==> config.mk <==
export PLATFORM = ihp-sg13g2
export DESIGN_NAME = irq_arbiter
export DESIGN_NICKNAME = d
export VERILOG_FILES = /design/src/rtl/irq_pkg.sv /design/src/rtl/irq_sync_edge.sv /design/src/rtl/irq_arbiter.sv
export SDC_FILE = /design/constraint.sdc
export NUM_CORES = 1
export LEC_CHECK = 0
export BUFFER_PORTS_ARGS = -buffer_cell sg13g2_buf_4
export CORE_MARGIN = 20
export CORE_UTILIZATION = 35
export CTS_CLUSTER_DIAMETER = 80
export CTS_CLUSTER_SIZE = 7
export DETAILED_ROUTE_END_ITERATION = 7
export HOLD_SLACK_MARGIN = 0.08
export PLACE_DENSITY = 0.67
export SETUP_SLACK_MARGIN = 0.5
export SLEW_MARGIN = 20
export SYNTH_ARGS = -nofsm -noshare
export SYNTH_HDL_FRONTEND = slang
export SYNTH_SLANG_ARGS = --single-unit
==> constraint.sdc <==
create_clock -name i_clk -period 1.1 [get_ports i_clk]
set_input_delay 0.275 -clock i_clk [delete_from_list [all_inputs] [get_ports i_clk]]
set_output_delay 0.275 -clock i_clk [all_outputs]
set_load 0.01 [all_outputs]
==> src/rtl/irq_pkg.sv <==
// ---------------------------------------------------------------
// irq_pkg : shared state encoding and register map for irq_arbiter
// Rev 1.0
// ---------------------------------------------------------------
`default_nettype none

package irq_pkg;

  typedef enum logic [1:0] {
    IDLE    = 2'd0,
    REQ     = 2'd1,
    SERVICE = 2'd2
  } irq_state_e;

  localparam logic [1:0] ADDR_ENABLE  = 2'd0;
  localparam logic [1:0] ADDR_PENDING = 2'd1;
  localparam logic [1:0] ADDR_STATUS  = 2'd2;

  localparam int STATUS_BUSY_BIT  = 31;
  localparam int STATUS_STATE_LSB = 8;

endpackage

`default_nettype wire

==> src/rtl/irq_sync_edge.sv <==
// ---------------------------------------------------------------
// irq_sync_edge : multi-stage synchroniser with rising-edge pulse
// Rev 1.0
// ---------------------------------------------------------------
`default_nettype none

module irq_sync_edge #(
  parameter int SYNC_STAGES = 2
) (
  input  logic i_clk,
  input  logic i_rst_n,
  input  logic i_src,
  output logic o_rise
);

  logic [SYNC_STAGES-1:0] sync_q;
  logic                   prev_q;

  // History resets to 0 so a source held high across reset yields one edge.
  always_ff @(posedge i_clk or negedge i_rst_n) begin
    if (!i_rst_n) begin
      sync_q <= '0;
      prev_q <= 1'b0;
    end else begin
      sync_q <= {sync_q[SYNC_STAGES-2:0], i_src};
      prev_q <= sync_q[SYNC_STAGES-1];
    end
  end

  assign o_rise = sync_q[SYNC_STAGES-1] & ~prev_q;

endmodule

`default_nettype wire

==> src/rtl/irq_arbiter.sv <==
// ---------------------------------------------------------------
// irq_arbiter : edge-latched, fixed-priority interrupt controller
// Rev 1.0
// ---------------------------------------------------------------
`default_nettype none

module irq_arbiter
  import irq_pkg::*;
#(
  parameter int NUM_SRC     = 8,
  parameter int SYNC_STAGES = 2,
  parameter int ID_W        = (NUM_SRC > 1) ? $clog2(NUM_SRC) : 1
) (
  input  logic               i_clk,
  input  logic               i_rst_n,
  input  logic [NUM_SRC-1:0] i_src,
  input  logic               i_mie,
  input  logic               i_irq_ack,
  input  logic               i_mret,
  input  logic               i_cfg_we,
  input  logic [1:0]         i_cfg_addr,
  input  logic [31:0]        i_cfg_wdata,
  output logic [31:0]        o_cfg_rdata,
  output logic               o_irq_req,
  output logic [ID_W-1:0]    o_irq_id,
  output logic               o_busy
);

  logic [NUM_SRC-1:0] rise;
  logic [NUM_SRC-1:0] enable_q, enable_d;
  logic [NUM_SRC-1:0] pending_q, pending_d;
  logic [NUM_SRC-1:0] masked, ack_clr, w1c;
  logic [ID_W-1:0]    cand_id, irq_id_q;
  logic               cand_valid, irq_req_q, busy_q;
  irq_state_e         state_q;
  logic               unused_wdata;

  assign unused_wdata = ^i_cfg_wdata;

  for (genvar g = 0; g < NUM_SRC; g++) begin : g_src
    irq_sync_edge #(.SYNC_STAGES(SYNC_STAGES)) u_sync (
      .i_clk   (i_clk),
      .i_rst_n (i_rst_n),
      .i_src   (i_src[g]),
      .o_rise  (rise[g])
    );
  end

  assign masked     = pending_q & enable_q;
  assign cand_valid = |masked;

  // Descending scan so the lowest set index is the one left standing.
  always_comb begin
    cand_id = '0;
    for (int i = NUM_SRC - 1; i >= 0; i--) begin
      if (masked[i]) cand_id = ID_W'(i);
    end
  end

  always_comb begin
    ack_clr = '0;
    for (int i = 0; i < NUM_SRC; i++) begin
      ack_clr[i] = (state_q == REQ) && i_irq_ack && (irq_id_q == ID_W'(i));
    end
  end

  assign w1c = (i_cfg_we && (i_cfg_addr == ADDR_PENDING)) ? i_cfg_wdata[NUM_SRC-1:0] : '0;

  // A fresh edge wins over any clear landing on the same bit.
  assign pending_d = (pending_q & ~(ack_clr | w1c)) | rise;
  assign enable_d  = (i_cfg_we && (i_cfg_addr == ADDR_ENABLE)) ? i_cfg_wdata[NUM_SRC-1:0]
                                                                : enable_q;

  always_ff @(posedge i_clk or negedge i_rst_n) begin
    if (!i_rst_n) begin
      enable_q  <= '0;
      pending_q <= '0;
    end else begin
      enable_q  <= enable_d;
      pending_q <= pending_d;
    end
  end

  always_ff @(posedge i_clk or negedge i_rst_n) begin
    if (!i_rst_n) begin
      state_q   <= IDLE;
      irq_id_q  <= '0;
      irq_req_q <= 1'b0;
      busy_q    <= 1'b0;
    end else begin
      case (state_q)
        IDLE: begin
          if (i_mie && cand_valid) begin
            state_q   <= REQ;
            irq_id_q  <= cand_id;
            irq_req_q <= 1'b1;
          end
        end
        REQ: begin
          if (i_irq_ack) begin
            state_q   <= SERVICE;
            irq_req_q <= 1'b0;
            busy_q    <= 1'b1;
          end else if (!i_mie || !pending_q[irq_id_q] || !enable_q[irq_id_q]) begin
            state_q   <= IDLE;
            irq_req_q <= 1'b0;
          end
        end
        SERVICE: begin
          if (i_mret) begin
            state_q <= IDLE;
            busy_q  <= 1'b0;
          end
        end
        default: begin
          state_q   <= IDLE;
          irq_req_q <= 1'b0;
          busy_q    <= 1'b0;
        end
      endcase
    end
  end

  always_comb begin
    o_cfg_rdata = '0;
    case (i_cfg_addr)
      ADDR_ENABLE:  o_cfg_rdata[NUM_SRC-1:0] = enable_q;
      ADDR_PENDING: o_cfg_rdata[NUM_SRC-1:0] = pending_q;
      ADDR_STATUS: begin
        o_cfg_rdata[STATUS_BUSY_BIT]            = busy_q;
        o_cfg_rdata[STATUS_STATE_LSB +: 2]      = state_q;
        o_cfg_rdata[ID_W-1:0]                   = irq_id_q;
      end
      default: o_cfg_rdata = '0;
    endcase
  end

  assign o_irq_req = irq_req_q;
  assign o_irq_id  = irq_id_q;
  assign o_busy    = busy_q;

endmodule

`default_nettype wire

==> impl_metrics.tcl <==
set metrics [dict create \
    outcome "finished, final reports clean" \
    io_pins 85 \
    cp_slowest_stage_delay_ns 0.20 \
    synthDistinctLibCells 27 \
    combinationalPowerShare_pct 28.5 \
    peakVddDrop_uv 7150 \
    grt_pass1_wl_um 11600 \
    grt_use_metal3_pct 8.17 \
    synthCells 210 \
    nFillCells 583 \
    max_freq_mhz 935 \
    ys_ff_latch 47 \
    finalInstanceArea_um2 5550 \
    cts_tree "built" \
    critical_path_required_ns 0.82 \
    power.share.clock_pct 14.7 \
    grt_pass1_vias 1757 \
    grt_overflow_total 0 \
    drive_gt1_share_pct 40.8 \
    die_w_um 145 \
    cap_violations 0 \
    netlist_top_cells_count "dfrbpq_1 (47), nand2_1 (24), buf_1 (22)" \
    clockRootBuffer "buf_4" \
    drc 0 \
    p_sw_w 0.00110 \
    syn2layout_area_growth_pct 44.3 \
    drv_fanout 0 \
    coreArea_um2 10700 \
    min_period_ns 1.07 \
    fp.dieH_um 145 \
    cp_top_family "flip-flops" \
    slew_viol_final 0 \
    initial_core_util_pct 36.1 \
    startpoint_type "register" \
    num_vias 1619 \
    clock_latency_ns 0.23 \
    swShare_pct 22.2 \
    min_path_type "in -> reg" \
    grt_util_metal2_pct 12.6 \
    pre_cts_ws_ns -0.111 \
    rows 27 \
    synthTopCellsByArea "dfrbpq_1 (60%), nand2_1 (4.5%), buf_1 (4.1%)" \
    gr-max-usage-layer "Metal2" \
    place_congestion 0.552 \
    routed_via_density 5.24 \
    crit_arrival_ns 0.79 \
    path_class "reg -> out" \
    cp_max_fo 2 \
    hold_ws_ns 0.129 \
    cp-end-kind "output port" \
    wire_per_inst_um 24.5 \
    power.density_nw_per_um2 892 \
    finalClockSkew_ns 0.00472 \
    firstDrtPassIters 4 \
    hold_violations 0 \
    grtUsagemetal4_pct 0 \
    grt_usage_pct 5.06 \
    synth_flop_cell "dfrbpq_1" \
    crit_buf_inv 1 \
    yosysTopAreaCellShare_pct 59.8 \
    p_seq_share_pct 56.8 \
    cp_slowest_cell "dfrbpq_2" \
    yosysTopAreaCell "dfrbpq_1" \
    fin_nets 352 \
    synth_area_um2 3850 \
    fin_ws_ns 0.0310 \
    htree_levels 3 \
    dp_hpwl_um 5510 \
    path_cells "nor2b_2, a21oi_2, o21ai_1, buf_4" \
    place_area_um2 4640 \
    clock_sinks 47 \
    io_buffers 39 \
    path_clk_slew_ns 0.05 \
    rsz0062_at_grt "yes" \
    leakage_nw 372 \
    drt-total-wl_um 7580 \
    synth.most_common_cell "dfrbpq_1" \
    p_int_w 0.00386 \
    tapCellCount 0 \
    yosysSeqAreaShare_pct 59.8 \
    fin_util_pct 52.0 \
    slew_headroom_pct 93.5 \
    numCtsBuffers 9 \
    setup_viol 0 \
    die-area_um2 21000 \
    clk_path_buf_depth 2 \
    worst_pin_slew_ns 0.162 \
    fin_crit_sh_pct 97.2 \
    drt_iter0_drc 98 \
    final_antenna_net_count 0 \
    grt_max_degree 9 \
    antenna_found_initial 0 \
    antenna_cells 0 \
    synth_warnings 1 \
    avgSynthCellArea_um2 18.3 \
]
==> power by group through the flow <==
stage / Combinational [W] / Clock [W] / Sequential [W]
floorplan: 0.000584 / 0 / 0.00279
CTS: 0.00128 / 0.000766 / 0.00279
finish: 0.00141 / 0.000730 / 0.00281
detailed placement: 0.000902 / 0 / 0.00285
global placement: 0.000890 / 0 / 0.00284
global route: 0.00152 / 0.000828 / 0.00284
==> final timing paths <==
check,from,endpoint,slack (ns),depth (start not counted)
max,enable_q[1],o_cfg_rdata[1],0.03,4
min,i_src[2],g_src[2].u_sync.sync_q[0],0.13,1
max reg2reg,enable_q[2],o_irq_req,0.12,6
min reg2reg,g_src[5].u_sync.sync_q[0],g_src[5].u_sync.sync_q[1],0.19,0
max in group asynchronous,i_rst_n,g_src[7].u_sync.sync_q[1],0.51,3
min in group asynchronous,i_rst_n,g_src[0].u_sync.sync_q[0],0.26,1
==> cells in the final DEF, fill, tap and decap left out, types with 8 or more instances in the layout <==
cell      instances
dfrbpq_1         29
nand2_1          14
nand2_2          13
a21oi_2           8
buf_1            32
o21ai_1          14
nand2b_1         15
buf_4            36
inv_1            12
dfrbpq_2         18
buf_2             9
tielo            21
nor2b_2           8
buf_8            22
mux2_1            8
==> per-stage QoR <==
step,TNS (ns),power [W],instances
floorplan,0,0.00338,230
detailed placement,-0.711,0.00375,264
global placement,0,0.00373,263
finish,0,0.00495,309
CTS,0,0.00483,301
global route,-0.0947,0.00518,309
==> flip-flops by register name, indices dropped and copies added (netlist names) <==
signal               cells
state_q                  2
pending_q                8
o_irq_req                1
o_irq_id                 3
enable_q                 8
g_src.u_sync.sync_q     16
g_src.u_sync.prev_q      8
o_busy                   1
==> worst register-to-register path: cells and delay by family (launching register included) <==
kind / cells / stage delay, ns
flops: 1 / 0.19
compound gates: 3 / 0.38
simple gates: 1 / 0.08
buf+inv: 2 / 0.22
==> routing by layer <==
metal	part of all wire (%)	wire length, um
Metal2	56	4270
Metal3	42	3200
Metal4	1.4	109
Metal5	0	0
==> cell families (layout without fill, tap and decap cells) <==
| logic type | Yosys count | count (layout) | synth area share [%] |
|---|---|---|---|
| and+or+nand+nor | 76 | 76 | 17.3 |
| DFF | 47 | 47 | 59.8 |
| buffers and inverters | 39 | 118 | 7.92 |
| AOI/OAI and AO/OA | 37 | 37 | 9.51 |
| muxes | 10 | 10 | 5.28 |
| other | 1 | 21 | 0.189 |
==> layout make-up <==
| class | instances | area [um2] | share of cell area (%) |
|---|---|---|---|
| sequential | 47 | 2340 | 42.0 |
| timing repair buffer | 90 | 1450 | 26.2 |
| multi-input combinational | 123 | 1360 | 24.4 |
| clock buffer | 15 | 174 | 3.14 |
| tie | 21 | 152 | 2.74 |
| inverter | 12 | 78.0 | 1.40 |
| clock inverter | 1 | 5.44 | 0.0980 |
==> what timing repair did <==
item | CTS | global route
gates resized for setup | 44 | 29
endpoints found under the setup margin | 38 | 39
pin swaps | 17 | 11
setup buffers | 21 | 8
hold buffers | 0 | 0
hold endpoints to repair | 0 | 0
(Power assumes the default switching activity.)
